### config.mk
export PLATFORM = ihp-sg13g2
export DESIGN_NAME = ysyx22041405_lsu_flat
export DESIGN_NICKNAME = d
export VERILOG_FILES = /design/src/rtl/ysyx22041405_lsu_if.sv /design/src/rtl/ysyx22041405_lsu.sv /design/src/flat_wrapper.sv
export SDC_FILE = /design/constraint.sdc
export NUM_CORES = 1
export LEC_CHECK = 0
export ABC_AREA = 0
export BUFFER_PORTS_ARGS = -buffer_cell sg13g2_buf_1
export CAP_MARGIN = 20
export CORE_ASPECT_RATIO = 1.5
export CORE_MARGIN = 25
export CORE_UTILIZATION = 45
export DETAILED_ROUTE_END_ITERATION = 8
export GPL_TIMING_DRIVEN = 0
export PLACE_DENSITY = 0.81
export SYNTH_ARGS = -nofsm -noshare
export SYNTH_HDL_FRONTEND = slang
export SYNTH_SLANG_ARGS = --single-unit
### constraint.sdc
create_clock -name clk -period 1.5 [get_ports clk]
set_clock_uncertainty 0.15 [all_clocks]
set_input_delay 0 -clock clk [delete_from_list [all_inputs] [get_ports clk]]
set_output_delay 0 -clock clk [all_outputs]
set_load 0.01 [all_outputs]
### src/rtl/ysyx22041405_lsu_if.sv
// ysyx22041405_lsu_if: EX, data-memory and writeback channels of the LSU.
// Build with LSU_MISALIGN_CHECK_EN to add the lsu_misalign writeback flag.
interface ysyx22041405_lsu_if #(parameter int WIDTH = 32);
  logic ex_valid, ex_ready, ex_rf_we;
  logic [WIDTH-1:0] ex_alu_result, ex_store_data;
  logic [4:0] ex_rf_waddr, ex_mem_ctrl;
  logic mem_req_valid, mem_req_ready, mem_req_wen;
  logic [WIDTH-1:0] mem_req_addr, mem_req_wdata;
  logic [WIDTH/8-1:0] mem_req_wstrb;
  logic mem_resp_valid;
  logic [WIDTH-1:0] mem_resp_rdata;
  logic wb_valid, wb_ready, wb_rf_we;
  logic [4:0] wb_rf_waddr;
  logic [WIDTH-1:0] wb_rf_wdata;
`ifdef LSU_MISALIGN_CHECK_EN
  logic lsu_misalign;
`endif
  modport slave (
    input ex_valid, ex_alu_result, ex_store_data, ex_rf_waddr, ex_rf_we, ex_mem_ctrl,
    input mem_req_ready, mem_resp_valid, mem_resp_rdata, wb_ready,
    output ex_ready, mem_req_valid, mem_req_addr, mem_req_wen, mem_req_wdata, mem_req_wstrb,
    output wb_valid, wb_rf_waddr, wb_rf_we, wb_rf_wdata
`ifdef LSU_MISALIGN_CHECK_EN
    , output lsu_misalign
`endif
  );
  modport master (
    output ex_valid, ex_alu_result, ex_store_data, ex_rf_waddr, ex_rf_we, ex_mem_ctrl,
    output mem_req_ready, mem_resp_valid, mem_resp_rdata, wb_ready,
    input ex_ready, mem_req_valid, mem_req_addr, mem_req_wen, mem_req_wdata, mem_req_wstrb,
    input wb_valid, wb_rf_waddr, wb_rf_we, wb_rf_wdata
`ifdef LSU_MISALIGN_CHECK_EN
    , input lsu_misalign
`endif
  );
endinterface

### src/rtl/ysyx22041405_lsu.sv
// ysyx22041405_lsu: memory-access stage between EX and WB (IDLE/REQ/WAIT/WB).
// Optional LSU_MISALIGN_CHECK_EN skips the bus for misaligned half/word accesses.
module ysyx22041405_lsu #(parameter int WIDTH = 32) (
  input logic clk,
  input logic rst,
  ysyx22041405_lsu_if.slave io_bus
);
  typedef enum logic [1:0] {IDLE, REQ, WAIT, WB} state_t;
  state_t r_state, w_next;
  logic [WIDTH-1:0] r_addr, r_sdata, r_wdata, w_shift, w_load;
  logic [4:0] r_ctrl, r_waddr, w_amt;
  logic r_we, w_mis, w_take;
  assign w_take = (r_state == IDLE) & io_bus.ex_valid;
`ifdef LSU_MISALIGN_CHECK_EN
  logic r_mis;
  assign w_mis = io_bus.ex_mem_ctrl[4] & (io_bus.ex_mem_ctrl[1] ? |io_bus.ex_alu_result[1:0] :
                 io_bus.ex_mem_ctrl[0] & io_bus.ex_alu_result[0]);
  always_ff @(posedge clk or negedge rst)
    if (!rst) r_mis <= 1'b0;
    else if (w_take) r_mis <= w_mis;
  assign io_bus.lsu_misalign = r_mis & (r_state == WB);
`else
  assign w_mis = 1'b0;
`endif
  always_ff @(posedge clk or negedge rst)
    if (!rst) r_state <= IDLE;
    else r_state <= w_next;
  always_comb begin
    w_next = r_state;
    case (r_state)
      IDLE: if (io_bus.ex_valid) w_next = (!io_bus.ex_mem_ctrl[4] || w_mis) ? WB : REQ;
      REQ: if (io_bus.mem_req_ready) w_next = r_ctrl[3] ? WB : WAIT;
      WAIT: if (io_bus.mem_resp_valid) w_next = WB;
      WB: if (io_bus.wb_ready) w_next = IDLE;
    endcase
  end
  // Lane select: words ignore addr[1:0], halves ignore addr[0].
  assign w_amt = r_ctrl[1] ? 5'd0 : {r_addr[1], r_addr[0] & ~r_ctrl[0], 3'b000};
  assign w_shift = io_bus.mem_resp_rdata >> w_amt;
  assign w_load = r_ctrl[1] ? w_shift :
                  r_ctrl[0] ? {{16{~r_ctrl[2] & w_shift[15]}}, w_shift[15:0]} :
                  {{24{~r_ctrl[2] & w_shift[7]}}, w_shift[7:0]};
  always_ff @(posedge clk or negedge rst)
    if (!rst) begin
      r_addr <= '0;
      r_sdata <= '0;
      r_wdata <= '0;
      r_ctrl <= '0;
      r_waddr <= '0;
      r_we <= 1'b0;
    end else if (w_take) begin
      r_addr <= io_bus.ex_alu_result;
      r_sdata <= io_bus.ex_store_data;
      r_wdata <= io_bus.ex_alu_result;
      r_ctrl <= io_bus.ex_mem_ctrl;
      r_waddr <= io_bus.ex_rf_waddr;
      r_we <= io_bus.ex_rf_we & ~(io_bus.ex_mem_ctrl[4] & (io_bus.ex_mem_ctrl[3] | w_mis));
    end else if (r_state == WAIT && io_bus.mem_resp_valid) r_wdata <= w_load;
  assign io_bus.ex_ready = r_state == IDLE;
  assign io_bus.mem_req_valid = r_state == REQ;
  assign io_bus.mem_req_addr = {r_addr[WIDTH-1:2], 2'b00};
  assign io_bus.mem_req_wen = r_ctrl[3];
  assign io_bus.mem_req_wdata = r_ctrl[1] ? r_sdata : r_ctrl[0] ? {2{r_sdata[15:0]}} : {4{r_sdata[7:0]}};
  assign io_bus.mem_req_wstrb = !r_ctrl[3] ? 4'b0000 : r_ctrl[1] ? 4'b1111 :
                                r_ctrl[0] ? 4'b0011 << {r_addr[1], 1'b0} : 4'b0001 << r_addr[1:0];
  assign io_bus.wb_valid = r_state == WB;
  assign io_bus.wb_rf_waddr = r_waddr;
  assign io_bus.wb_rf_we = r_we;
  assign io_bus.wb_rf_wdata = r_wdata;
endmodule

### src/flat_wrapper.sv
// flat-port wrapper written by rule: the top's interface ports become plain ports
module ysyx22041405_lsu_flat 
#(parameter int WIDTH = 32)
  (clk, rst, io_bus_ex_valid, io_bus_ex_alu_result, io_bus_ex_store_data, io_bus_ex_rf_waddr, io_bus_ex_rf_we, io_bus_ex_mem_ctrl, io_bus_mem_req_ready, io_bus_mem_resp_valid, io_bus_mem_resp_rdata, io_bus_wb_ready, io_bus_ex_ready, io_bus_mem_req_valid, io_bus_mem_req_addr, io_bus_mem_req_wen, io_bus_mem_req_wdata, io_bus_mem_req_wstrb, io_bus_wb_valid, io_bus_wb_rf_waddr, io_bus_wb_rf_we, io_bus_wb_rf_wdata);
  ysyx22041405_lsu_if #(.WIDTH(WIDTH)) io_bus_i ();
  input logic clk;
  input logic rst;
  input wire logic [$bits(io_bus_i.ex_valid)-1:0] io_bus_ex_valid;
  input wire logic [$bits(io_bus_i.ex_alu_result)-1:0] io_bus_ex_alu_result;
  input wire logic [$bits(io_bus_i.ex_store_data)-1:0] io_bus_ex_store_data;
  input wire logic [$bits(io_bus_i.ex_rf_waddr)-1:0] io_bus_ex_rf_waddr;
  input wire logic [$bits(io_bus_i.ex_rf_we)-1:0] io_bus_ex_rf_we;
  input wire logic [$bits(io_bus_i.ex_mem_ctrl)-1:0] io_bus_ex_mem_ctrl;
  input wire logic [$bits(io_bus_i.mem_req_ready)-1:0] io_bus_mem_req_ready;
  input wire logic [$bits(io_bus_i.mem_resp_valid)-1:0] io_bus_mem_resp_valid;
  input wire logic [$bits(io_bus_i.mem_resp_rdata)-1:0] io_bus_mem_resp_rdata;
  input wire logic [$bits(io_bus_i.wb_ready)-1:0] io_bus_wb_ready;
  output wire logic [$bits(io_bus_i.ex_ready)-1:0] io_bus_ex_ready;
  output wire logic [$bits(io_bus_i.mem_req_valid)-1:0] io_bus_mem_req_valid;
  output wire logic [$bits(io_bus_i.mem_req_addr)-1:0] io_bus_mem_req_addr;
  output wire logic [$bits(io_bus_i.mem_req_wen)-1:0] io_bus_mem_req_wen;
  output wire logic [$bits(io_bus_i.mem_req_wdata)-1:0] io_bus_mem_req_wdata;
  output wire logic [$bits(io_bus_i.mem_req_wstrb)-1:0] io_bus_mem_req_wstrb;
  output wire logic [$bits(io_bus_i.wb_valid)-1:0] io_bus_wb_valid;
  output wire logic [$bits(io_bus_i.wb_rf_waddr)-1:0] io_bus_wb_rf_waddr;
  output wire logic [$bits(io_bus_i.wb_rf_we)-1:0] io_bus_wb_rf_we;
  output wire logic [$bits(io_bus_i.wb_rf_wdata)-1:0] io_bus_wb_rf_wdata;
  assign io_bus_i.ex_valid = io_bus_ex_valid;
  assign io_bus_i.ex_alu_result = io_bus_ex_alu_result;
  assign io_bus_i.ex_store_data = io_bus_ex_store_data;
  assign io_bus_i.ex_rf_waddr = io_bus_ex_rf_waddr;
  assign io_bus_i.ex_rf_we = io_bus_ex_rf_we;
  assign io_bus_i.ex_mem_ctrl = io_bus_ex_mem_ctrl;
  assign io_bus_i.mem_req_ready = io_bus_mem_req_ready;
  assign io_bus_i.mem_resp_valid = io_bus_mem_resp_valid;
  assign io_bus_i.mem_resp_rdata = io_bus_mem_resp_rdata;
  assign io_bus_i.wb_ready = io_bus_wb_ready;
  assign io_bus_ex_ready = io_bus_i.ex_ready;
  assign io_bus_mem_req_valid = io_bus_i.mem_req_valid;
  assign io_bus_mem_req_addr = io_bus_i.mem_req_addr;
  assign io_bus_mem_req_wen = io_bus_i.mem_req_wen;
  assign io_bus_mem_req_wdata = io_bus_i.mem_req_wdata;
  assign io_bus_mem_req_wstrb = io_bus_i.mem_req_wstrb;
  assign io_bus_wb_valid = io_bus_i.wb_valid;
  assign io_bus_wb_rf_waddr = io_bus_i.wb_rf_waddr;
  assign io_bus_wb_rf_we = io_bus_i.wb_rf_we;
  assign io_bus_wb_rf_wdata = io_bus_i.wb_rf_wdata;
  ysyx22041405_lsu #(.WIDTH(WIDTH)) u_core (.clk(clk), .rst(rst), .io_bus(io_bus_i));
endmodule
-- Yosys cells after proc, flatten, opt, wreduce, memory -nomap -nowiden
Cells that the tools add are included.
W data, S select, Z words.
- bits in registers: 108
- input port bits: 113
- output and inout bits: 110
- logic and storage cells: 47
- equal/unequal tests: 7
- shifts and indexed selects: 3
- mux-type cells: 17
- bitwise gates (word level): 9
- reduce and logical (&&, ||, !) cells: 4
- operators with widths (operator ; count):
    $mux W32 ; 6
    $shr A32 B5 Y32 ; 1
    $mux W4 ; 3
    $mux W2 ; 5
    $ne A2 B2 Y1 const B ; 4
    $pmux W2 S4 ; 1
    $and A1 B1 Y1 ; 6
    $mux W5 ; 1
    $eq A2 B2 Y1 const B ; 2
    $reduce_and A4 Y1 ; 1
    $shl A1 B2 Y4 const A ; 1
    $shl A2 B2 Y4 const A ; 1
    $not A1 Y1 ; 3
    $eq A2 B1 Y1 const B ; 1
    $logic_not A2 Y1 ; 1
    $reduce_bool A2 Y1 ; 1
    $logic_and A1 B1 Y1 ; 1
    $mux W1 ; 1

-- Depth between registers and ports, before layout
Gate-level depths: netlist of run 1.
- word-level depth: 9
- depth in mapped cells: 9
- mapped depth without buffers: 5

-- Worst setup path after synthesis of run 1
Ideal clock, no wire load.
- path kind: flip-flop to flip-flop
- start: register u_core.r_addr[0]
- end: register u_core.r_wdata[21] (netlist: u_core.io_bus.wb_rf_wdata[21])
- setup time: 0.123 ns
- arrival time: 1.002 ns
- required time: 1.227 ns
- slack: 0.225 ns
- cell stages (with the launch flop): 9
- buffers on the path: 3
- clock period less this slack: 1.275 ns
- path through: dfrbpq_1 > buf_16 > inv_4 > mux4_1 > a21oi_2 > nor2b_2 > buf_8 > buf_16 > a21oi_2
- word-level cells in the longest chain between the ends: 8
- elaborated cells on any way between the ends: 9
- those cells by class: shift: 1; mux: 5; bitwise: 3
- ends and longest elaborated chain (what ; line ; source):
    from (decl) ; ysyx22041405_lsu.sv:10 ; logic [WIDTH-1:0] r_addr, r_sdata, r_wdata, w_shift, w_load;
    from (signal assigned) ; ysyx22041405_lsu.sv:52 ; r_addr <= io_bus.ex_alu_result;
    $and A1 B1 Y1 (*) ; ysyx22041405_lsu.sv:38 ; assign w_amt = r_ctrl[1] ? 5'd0 : {r_addr[1], r_addr[0] & ~r_ctrl[0], 3'b000};
    $mux W5 (*) ; ysyx22041405_lsu.sv:38 ;
    $shr A32 B5 Y32 (*) ; ysyx22041405_lsu.sv:39 ; assign w_shift = io_bus.mem_resp_rdata >> w_amt;
    $and A1 B1 Y1 (on tied branches) ; ysyx22041405_lsu.sv:42, ysyx22041405_lsu.sv:41 ;
    $mux W32 ; ysyx22041405_lsu.sv:41 ; r_ctrl[0] ? {{16{~r_ctrl[2] & w_shift[15]}}, w_shift[15:0]} :
    $mux W32 (*) ; ysyx22041405_lsu.sv:40 ; assign w_load = r_ctrl[1] ? w_shift :
    $mux W32 (*) ; ysyx22041405_lsu.sv:58 ; end else if (r_state == WAIT && io_bus.mem_resp_valid) r_wdata <= w_load;
    $mux W32 (*) ; ysyx22041405_lsu.sv:51 ; end else if (w_take) begin
    to (signal assigned) ; ysyx22041405_lsu.sv:54 ; r_wdata <= io_bus.ex_alu_result;
    to (signal assigned) ; ysyx22041405_lsu.sv:58 ;
    to (decl) ; ysyx22041405_lsu.sv:10 ;
Every way passes the cells marked *; elsewhere a longest branch is shown, timed or not. The select of a mux whose other input is x is not followed.
A chain may end at the register's enable or synchronous reset.

-- Worst setup path in the final report of run 1
- start: register u_core.r_addr[1]
- end: output io_bus_mem_req_wstrb[0]
- word-level cells in the longest chain between the ends: 4
- elaborated cells on any way between the ends: 5
- those cells by class: shift: 2; mux: 3
- ends and longest elaborated chain (what ; line ; source):
    $shl A2 B2 Y4 / $shl A1 B2 Y4 (equally long branches) ; ysyx22041405_lsu.sv:65 ; r_ctrl[0] ? 4'b0011 << {r_addr[1], 1'b0} : 4'b0001 << r_addr[1:0];
    $mux W4 (*) ; ysyx22041405_lsu.sv:65 ;
    $mux W4 (*) (2 in series) ; ysyx22041405_lsu.sv:64 ; assign io_bus.mem_req_wstrb = !r_ctrl[3] ? 4'b0000 : r_ctrl[1] ? 4'b1111 :
    to (decl) ; flat_wrapper.sv:23 ; output wire logic [$bits(io_bus_i.mem_req_wstrb)-1:0] io_bus_mem_req_wstrb;
Every way passes the cells marked *; elsewhere a longest branch is shown, timed or not.

==> flow_metrics.tcl, run 1 <==
set metrics [dict create \
    p_per_area_mw_per_mm2 986 \
    ys_warn_count 1 \
    tightestPinTransition_ns 0.273 \
    routabilityCongestion 0.606 \
    fill_cells 974 \
    violations "fanout limit" \
    insertion_delay_ns 0.29 \
    totalPowerFinal_mw 15.0 \
    routedWlPerCell_um 35.5 \
    setup_viol 0 \
    syn_area_mm2 0.0102 \
    hold_violations 0 \
    final_nets 1070 \
    synth_cell_types 32 \
    critPathSlowestCell "dfrbpq_1" \
    root_buffer "buf_8" \
    cts-htree-levels 4 \
    crit_family "buffers and inverters" \
    worstPathArrival_ns 1.28 \
    pre_cts_ws_ns -0.524 \
    required_ns 1.35 \
    rsz0062_at_grt "false" \
    grt_pass1_wl_um 49500 \
    dieArea_mm2 0.0406 \
    status "finished with violations" \
    fmax_ghz 0.701 \
    layout_commonest_cell "buf_1" \
    finalCritPeriodShare_pct 95.1 \
    cts_sinks 108 \
    boundaryPins 223 \
    cts_tree "built" \
    dr.pass1.iters 5 \
    fp.dieW_um 173 \
    path_class "reg2out" \
    vias 5761 \
    cts_buffers 17 \
    grt_pass1_vias 6008 \
    antenna_cells 0 \
    ys_ff_latch 108 \
    seqCellArea_mm2 0.00530 \
    port_buffers 220 \
    antenna_found_initial 0 \
    cts_buffer_depth 2 \
    core_area_mm2 0.0222 \
    taps 0 \
    fin_hold_ws_ns 0.0562 \
    vdd_ir_drop_max_uv 16500 \
    gr-total-overflow 0 \
    drive_gt1_share_pct 10.4 \
    die_h_um 234 \
    grt_max_degree 17 \
    drtIter0Drc 380 \
    multi_input_area_mm2 0.00400 \
    layout_common_cells "300 x buf_1, 112 x dlygate4sd3_1, 105 x dfrbpq_1" \
    dp_hpwl_um 24000 \
    slew_headroom_pct 89.1 \
    p_leak_nw 590 \
    placed_area_mm2 0.0122 \
    rows 48 \
    drc_errors 0 \
    ant_nets 0 \
    fin_area_mm2 0.0152 \
    avgSynthCellArea_um2 18.8 \
    cp_num_buf_inv 7 \
    finalCriticalPeriod_ns 1.43 \
    crit_path_end_kind "primary output" \
    hold_class "in2reg" \
    clk_pin_slew_ns 0.03 \
    setup_tns_ns 0 \
    crit_path_max_incr_delay_ns 0.17 \
    grtUsageTotal_pct 11.1 \
    avgViaCountPerCell 6.01 \
    crit_path_start_kind "register" \
    critPathMaxFanout 8 \
    ys_seq_area_share_pct 51.8 \
    path_cells "buf_4 > buf_1 > buf_4 > buf_2 > buf_8 > nor2_1 > o21ai_1 > inv_1 > buf_1" \
    layout_setup_ws_ns 0.0729 \
    finalMaxSlewViolations 0 \
    start_util_pct 46.0 \
    synth_cells 543 \
    area_growth_pct 48.5 \
    routed_wl_um 34000 \
    drv_fanout 1 \
    maxCapViolCount 0 \
]
power breakdown:
part	switching, mW	internal, mW
Combinational	2.98	3.03
Sequential	0.596	5.89
Clock	0.848	1.60
Total	4.43	10.5
timing repair:
item / CTS / global route
hold buffers: 112 / 0
endpoints found under the hold margin: 110 / 0
setup endpoints to repair: 118 / 78
pin swaps: 1 / 3
setup buffers: 11 / 2
gates resized for setup: 44 / 31
logic make-up after synthesis:
kind of cell    count (synthesis)  share of synthesized area, %
other cells                     1                        0.0711
simple gates                  116                          9.99
flops                         108                          51.8
buf+inv                        99                          9.01
compound gates                130                          13.1
mux                            89                          16.0
area by class of cell:
cell class | instances | area share, %
multi-input cells | 335 | 26.4
repair buffers | 395 | 27.3
tie cells | 2 | 0.0958
inverters | 17 | 0.646
plain buffers | 81 | 5.57
clock buffers | 17 | 4.94
clock inverters | 4 | 0.144
flip-flops and latches | 108 | 34.9
worst min-delay path, cell delays in order:
cell,delay (ns)
buf_1,0.10
nand2_1,0.07
buf_2,0.15
nand3_1,0.08
a22oi_1,0.06
stage by stage:
step / utilization [%] / instances
6_report: 68.3 / 959
5_1_grt: 68.3 / 959
4_1_cts: 67.8 / 959
3_5_place_dp: 54.9 / 816
3_3_place_gp: 53.2 / 764
2_1_floorplan: - / 544
final timing paths:
kind	end	cells after the start	slack [ns]	startpoint
worst max register to register	u_core.r_addr[10]	8	0.09	u_core.r_state[1]
worst max-delay path	io_bus_mem_req_wstrb[0]	9	0.07	u_core.r_addr[1]
worst min-delay path	u_core.io_bus.wb_rf_wdata[7]	5	0.06	io_bus_ex_valid
max in group asynchronous	u_core.io_bus.wb_rf_wdata[22]	6	0.14	rst
worst min register to register	u_core.io_bus.wb_rf_wdata[7]	2	0.15	u_core.io_bus.wb_rf_wdata[7]
min in group asynchronous	u_core.r_addr[9]	3	0.30	rst
cells in the mapped netlist:
cell type,number,area share (%)
buf_16,3,1.3
nand4_1,2,0.21
or3_1,5,0.62
buf_8,2,0.46
buf_1,57,4.1
or2_1,1,0.089
a221oi_1,7,1.0
a22oi_1,14,1.5
mux2_1,88,16
dlygate4sd2_1,1,0.14
nor3_1,3,0.27
nand3_1,4,0.36
tielo,1,0.071
buf_2,12,1.1
o21ai_1,52,4.6
a21oi_2,11,1.6
mux4_1,1,0.37
nand3b_1,2,0.25
nand2_1,37,2.6
nor4_1,1,0.11
nor2_1,3,0.21
nand2_2,1,0.11
nor2b_1,14,1.2
nand2b_1,29,2.6
inv_4,1,0.11
buf_4,7,1.0
a21oi_1,36,3.2
nor2b_2,2,0.25
a21o_1,10,1.2
and2_1,12,1.1
inv_1,16,0.85
dfrbpq_1,108,52
layer usage:
metal	global-route usage, %	routed length (µm)	share of wire, %	vias up
Metal4	0.746	1570	4.6	0
Metal3	16.3	14600	43	218
Metal2	29.0	17800	52	2777
Metal1	-	-	-	2766
Metal5	0	0	0	-
state kept, by name (all words and copies together), names as in the netlist:
name                       flops
u_core.r_state                 2
u_core.io_bus.wb_rf_waddr      5
u_core.r_ctrl                  4
u_core.r_addr                 32
u_core.io_bus.wb_rf_we         1
u_core.r_sdata                32
u_core.io_bus.wb_rf_wdata     32
(Power assumes the default switching activity.)
==> inputs of run 2 (changes only) <==
CORE_UTILIZATION = 51   (was 45)
PLACE_DENSITY = 0.9   (was 0.81)
RECOVER_POWER = 100   (was default)
==> flow_metrics.tcl, run 2 (synthesized netlist as in run 1, its figures left out) <==
set metrics [dict create \
    r2r-start "u_core.r_state[1]" \
    critPathSlowestCell "dfrbpq_2" \
    finalCritPeriodShare_pct 98.1 \
    crit_path_end_kind "register" \
    p_per_area_mw_per_mm2 999 \
    grtUsageTotal_pct 12.9 \
    finalMaxSlewViolations 0 \
    fin_area_mm2 0.0152 \
    clockPowerShare_pct 16.1 \
    gr-total-overflow 0 \
    power_frac_comb_pct 40.8 \
    setup_tns_ns 0 \
    fp.dieW_um 166 \
    vdd_ir_drop_max_uv 49800 \
    fin_hold_ws_ns 0.00972 \
    swShare_pct 30.3 \
    drtIter0Drc 500 \
    grt_pass1_vias 6069 \
    rows 45 \
    boundaryPins 223 \
    cts_tree "built" \
    taps 0 \
    cts-htree-levels 4 \
    insertion_delay_ns 0.30 \
    finalCriticalPeriod_ns 1.47 \
    status "finished with violations" \
    placed_area_mm2 0.0122 \
    start_util_pct 52.3 \
    wl_metal3_um 15000 \
    dr.pass1.iters 4 \
    required_ns 1.52 \
    reg2reg_depth 9 \
    routed_wl_um 35900 \
    drc_errors 0 \
    slew_headroom_pct 89.8 \
    port_buffers 220 \
    tightestPinTransition_ns 0.256 \
    die_h_um 223 \
    p_int_mw 10.6 \
    path_cells "buf_16 > buf_8 > nor2_2 > nand2_1 > buf_2 > buf_4 > buf_1 > o21ai_1 > a21oi_2" \
    dieArea_mm2 0.0370 \
    final_nets 1067 \
    ant_nets 0 \
    wl_metal4_um 2870 \
    crit_path_start_kind "register" \
    hold_violations 0 \
    p_leak_nw 435 \
    grt_max_degree 17 \
    cts_sinks 108 \
    cts_buffers 17 \
    dp_hpwl_um 24000 \
    totalPowerFinal_mw 15.2 \
    root_buffer "buf_8" \
    path_class "reg2reg" \
    area_growth_pct 48.5 \
    clk_pin_slew_ns 0.03 \
    grt_pass1_wl_um 51600 \
    hold_class "in2reg" \
    core_area_mm2 0.0195 \
    cts_buffer_depth 2 \
    violations "fanout limit" \
    layout_commonest_cell "buf_1" \
    antenna_cells 0 \
    routedWlPerCell_um 37.5 \
    routabilityCongestion 0.595 \
    r2r-end "u_core.io_bus.wb_rf_wdata[27]" \
    antenna_found_initial 0 \
    startpoint "u_core.r_state[1]" \
    drv_fanout 1 \
    metal2_length_um 18000 \
    power_frac_seq_pct 43.1 \
    crit_path_max_incr_delay_ns 0.19 \
    vias 6034 \
    layout_common_cells "301 x buf_1, 111 x dlygate4sd3_1, 105 x dfrbpq_1" \
    fmax_ghz 0.679 \
    critPathMaxFanout 8 \
    maxCapViolCount 0 \
    drive_gt1_share_pct 10.4 \
    worstPathArrival_ns 1.49 \
    setup_viol 0 \
    critPathCapture "u_core.io_bus.wb_rf_wdata[27]" \
    avgViaCountPerCell 6.31 \
    p_switching_mw 4.59 \
    regToRegSetupSlack_ns 0.03 \
]
run 2: cell types whose count changed in the layout (fill, tap and decap cells not counted):
| cell | previous run | this run |
|---|---|---|
| a21oi_2 | 11 | 12 |
| buf_1 | 300 | 301 |
| buf_16 | 19 | 20 |
| a21oi_1 | 36 | 35 |
| and2_1 | 12 | 11 |
| and2_2 | 0 | 1 |
| buf_2 | 34 | 30 |
| inv_8 | 0 | 1 |
| buf_8 | 16 | 15 |
| dlygate4sd3_1 | 112 | 111 |
| inv_4 | 1 | 0 |
| buf_4 | 11 | 12 |
run 2: critical path: cells and delay by family, from the launching register on:
family	cells	cell delay (ns)
flops	1	0.19
compound gates	2	0.25
buf+inv	5	0.60
simple gates	2	0.15
run 2: what timing repair did:
item | 4_1_cts | 5_1_grt
pin swaps | 0 | 5
hold endpoints to repair | 109 | 0
hold buffers | 111 | 0
setup endpoints to repair | 120 | 96
setup buffers | 10 | 5
resized for setup | 45 | 37
run 2: cell type report:
class | count | area (µm²)
fillers | 706 | 4350
plain buffers | 78 | 800
flip-flops and latches | 108 | 5300
clock inverters | 4 | 21.8
clock buffers | 17 | 749
inverters | 17 | 105
repair buffers | 395 | 4170
multi-input cells | 335 | 4010
tie cells | 2 | 14.5
run 2: metrics by stage:
step | utilization, % | worst slack [ns] | instances
global route | 77.7 | -0.0136 | 956
CTS | 77.0 | 0.00199 | 956
finish | 77.7 | 0.0279 | 956
floorplan | - | 0.225 | 544
global placement | 60.5 | -1.43 | 764
detailed placement | 62.5 | -0.528 | 816
run 2: worst min-delay path by stage:
stage,cells past startpoint,slack (ns),startpoint,endpoint
after floorplan,0,-0.05,rst,u_core.io_bus.wb_rf_waddr[0]
after global placement,3,0.01,io_bus_ex_mem_ctrl[0],u_core.r_ctrl[0]
after detailed placement,3,0.02,io_bus_ex_mem_ctrl[0],u_core.r_ctrl[0]
after CTS,5,0.0003,io_bus_mem_resp_rdata[7],u_core.io_bus.wb_rf_wdata[7]
after global routing,5,0.05,io_bus_mem_resp_rdata[7],u_core.io_bus.wb_rf_wdata[7]
final,5,0.01,io_bus_mem_resp_rdata[7],u_core.io_bus.wb_rf_wdata[7]
run 2: power by group through the flow:
| stage | Clock, mW | Combinational, mW | Sequential, mW |
|---|---|---|---|
| final | 2.44 | 6.18 | 6.53 |
| after global routing | 2.56 | 6.64 | 6.63 |
| after CTS | 2.44 | 5.74 | 6.44 |
| after detailed placement | 0 | 5.29 | 6.46 |
| after global placement | 0 | 4.97 | 6.42 |
| after floorplan | 0 | 3.22 | 6.39 |
run 2: per-layer routing:
| layer | up-vias | track usage (%) | part of all wire [%] |
|---|---|---|---|
| Metal4 | 4 | 1.23 | 8.0 |
| Metal5 | - | 0 | 0.047 |
| Metal2 | 2879 | 32.9 | 50 |
| Metal1 | 2751 | - | - |
| Metal3 | 400 | 18.8 | 42 |
==> inputs of run 3 (changes only) <==
clock period = 1.64 ns   (was 1.5 ns; I/O delays follow)
==> flow_metrics.tcl, run 3 (synthesized netlist as in run 1, its figures left out) <==
set metrics [dict create \
    crit_path_end_kind "register" \
    start_util_pct 52.3 \
    antenna_cells 0 \
    finalMaxSlewViolations 0 \
    grt_pass1_wl_um 51100 \
    power_frac_seq_pct 43.8 \
    critPathMaxFanout 8 \
    fmax_ghz 0.618 \
    drv_fanout 1 \
    p_int_mw 9.44 \
    grt_pass1_vias 6062 \
    area_growth_pct 45.9 \
    avgViaCountPerCell 6.29 \
    port_buffers 220 \
    grt.busiest_layer "Metal2" \
    ant_nets 0 \
    core_area_mm2 0.0195 \
    p_per_area_mw_per_mm2 912 \
    totalPowerFinal_mw 13.6 \
    finalCriticalPeriod_ns 1.62 \
    root_buffer "buf_8" \
    hold_violations 0 \
    swShare_pct 30.5 \
    drc_errors 0 \
    metal2_usage_pct 32.4 \
    vdd_ir_drop_max_uv 45600 \
    violations "fanout limit" \
    metal3_usage_pct 18.5 \
    maxCapViolCount 0 \
    slew_headroom_pct 88.4 \
    postLayoutCoreUtil_pct 76.3 \
    clockPowerShare_pct 16.5 \
    routed_wl_um 35600 \
    grtUsageTotal_pct 12.8 \
    routedWlPerCell_um 37.3 \
    status "finished with violations" \
    tightestPinTransition_ns 0.292 \
    min_path_cells 5 \
    dp_hpwl_um 24000 \
    boundaryPins 223 \
    clk_pin_slew_ns 0.03 \
    routabilityCongestion 0.595 \
    fin_hold_ws_ns 0.0144 \
    rows 45 \
    antenna_found_initial 0 \
    fill_cells 730 \
    path_class "reg2reg" \
    cts_buffers 17 \
    p_switching_mw 4.15 \
    grt_max_degree 17 \
    cts_tree "built" \
    finalCritPeriodShare_pct 98.6 \
    layout_common_cells "315 x buf_1, 110 x dlygate4sd3_1, 107 x dfrbpq_1" \
    cts_sinks 108 \
    vias 5994 \
    layout_commonest_cell "buf_1" \
    reg2reg_depth 10 \
    setup_viol 0 \
    cts-htree-levels 4 \
    fp.dieW_um 166 \
    gr-total-overflow 0 \
    power_frac_comb_pct 39.7 \
    drtIter0Drc 465 \
    die_h_um 223 \
    insertion_delay_ns 0.31 \
    required_ns 1.68 \
    dr.pass1.iters 5 \
    dieArea_mm2 0.0370 \
    drive_gt1_share_pct 8.08 \
    taps 0 \
    metal4_usage_pct 1.60 \
    hold_class "in2reg" \
    crit_path_start_kind "register" \
    final_nets 1064 \
    p_leak_nw 445 \
    worstPathArrival_ns 1.65 \
    cts_buffer_depth 2 \
]
-- run 3: final cells by class --
type                            count  area [µm²]  area share [%]
Clock inverter                      4        21.8           0.146
Tie cell                            2        14.5          0.0974
Multi-Input combinational cell    335        3990            26.8
Inverter                           17        98.0           0.658
Clock buffer                       17         749            5.03
Buffer                             82         775            5.20
Timing Repair Buffer              388        3950            26.5
Sequential cell                   108        5290            35.5
-- run 3: path summary, 6_finish.rpt --
kind,slack [ns],end,from
min in group asynchronous,0.30,u_core.r_state[1],rst
max in group asynchronous,0.26,u_core.r_sdata[31],rst
max reg2reg,0.02,u_core.r_sdata[20],u_core.r_state[1]
max,0.02,u_core.r_sdata[20],u_core.r_state[1]
min,0.01,u_core.io_bus.wb_rf_wdata[7],io_bus_mem_resp_rdata[7]
min reg2reg,0.17,u_core.io_bus.wb_rf_we,u_core.io_bus.wb_rf_we
-- run 3: worst max-delay path, stage by stage (launching register included) --
cell and delay [ns]:
dfrbpq_1 0.20, buf_16 0.08, buf_2 0.11, nor2_2 0.09, and2_1 0.10, buf_2 0.09
buf_8 0.07, buf_2 0.14, buf_4 0.15, buf_4 0.14, mux2_1 0.18
-- run 3: metrics by stage --
step,area [µm²],setup TNS (ns),std cells,setup slack (ns)
detailed placement,12200,-7.70,816,-0.388
floorplan,10200,0,544,0.365
global route,14900,-0.0000818,953,-0.0000818
global placement,11800,-136.85,764,-1.29
finish,14900,0,953,0.0230
CTS,14800,0,949,0.00363
-- run 3: power groups by stage --
stage	clock, mW	sequential (mW)	combinational [mW]
2_1_floorplan	0	5.85	2.94
3_3_place_gp	0	5.88	4.55
3_5_place_dp	0	5.91	4.83
4_1_cts	2.23	5.89	5.11
5_1_grt	2.35	6.04	5.81
6_report	2.24	5.95	5.40
-- run 3: repair_timing --
item                                   CTS  global route
resized for setup                       19            24
setup buffers                            1             5
pin swaps                                0             1
setup endpoints to repair               52            60
hold buffers                           111             0
endpoints found under the hold margin  109             0
-- run 3: routing by layer --
layer	vias to the layer above	share of wire (%)	wire length, µm
Metal1	2740	-	-
Metal2	2863	49	17500
Metal3	387	42	14900
Metal4	4	8.9	3180
Metal5	-	0.056	20
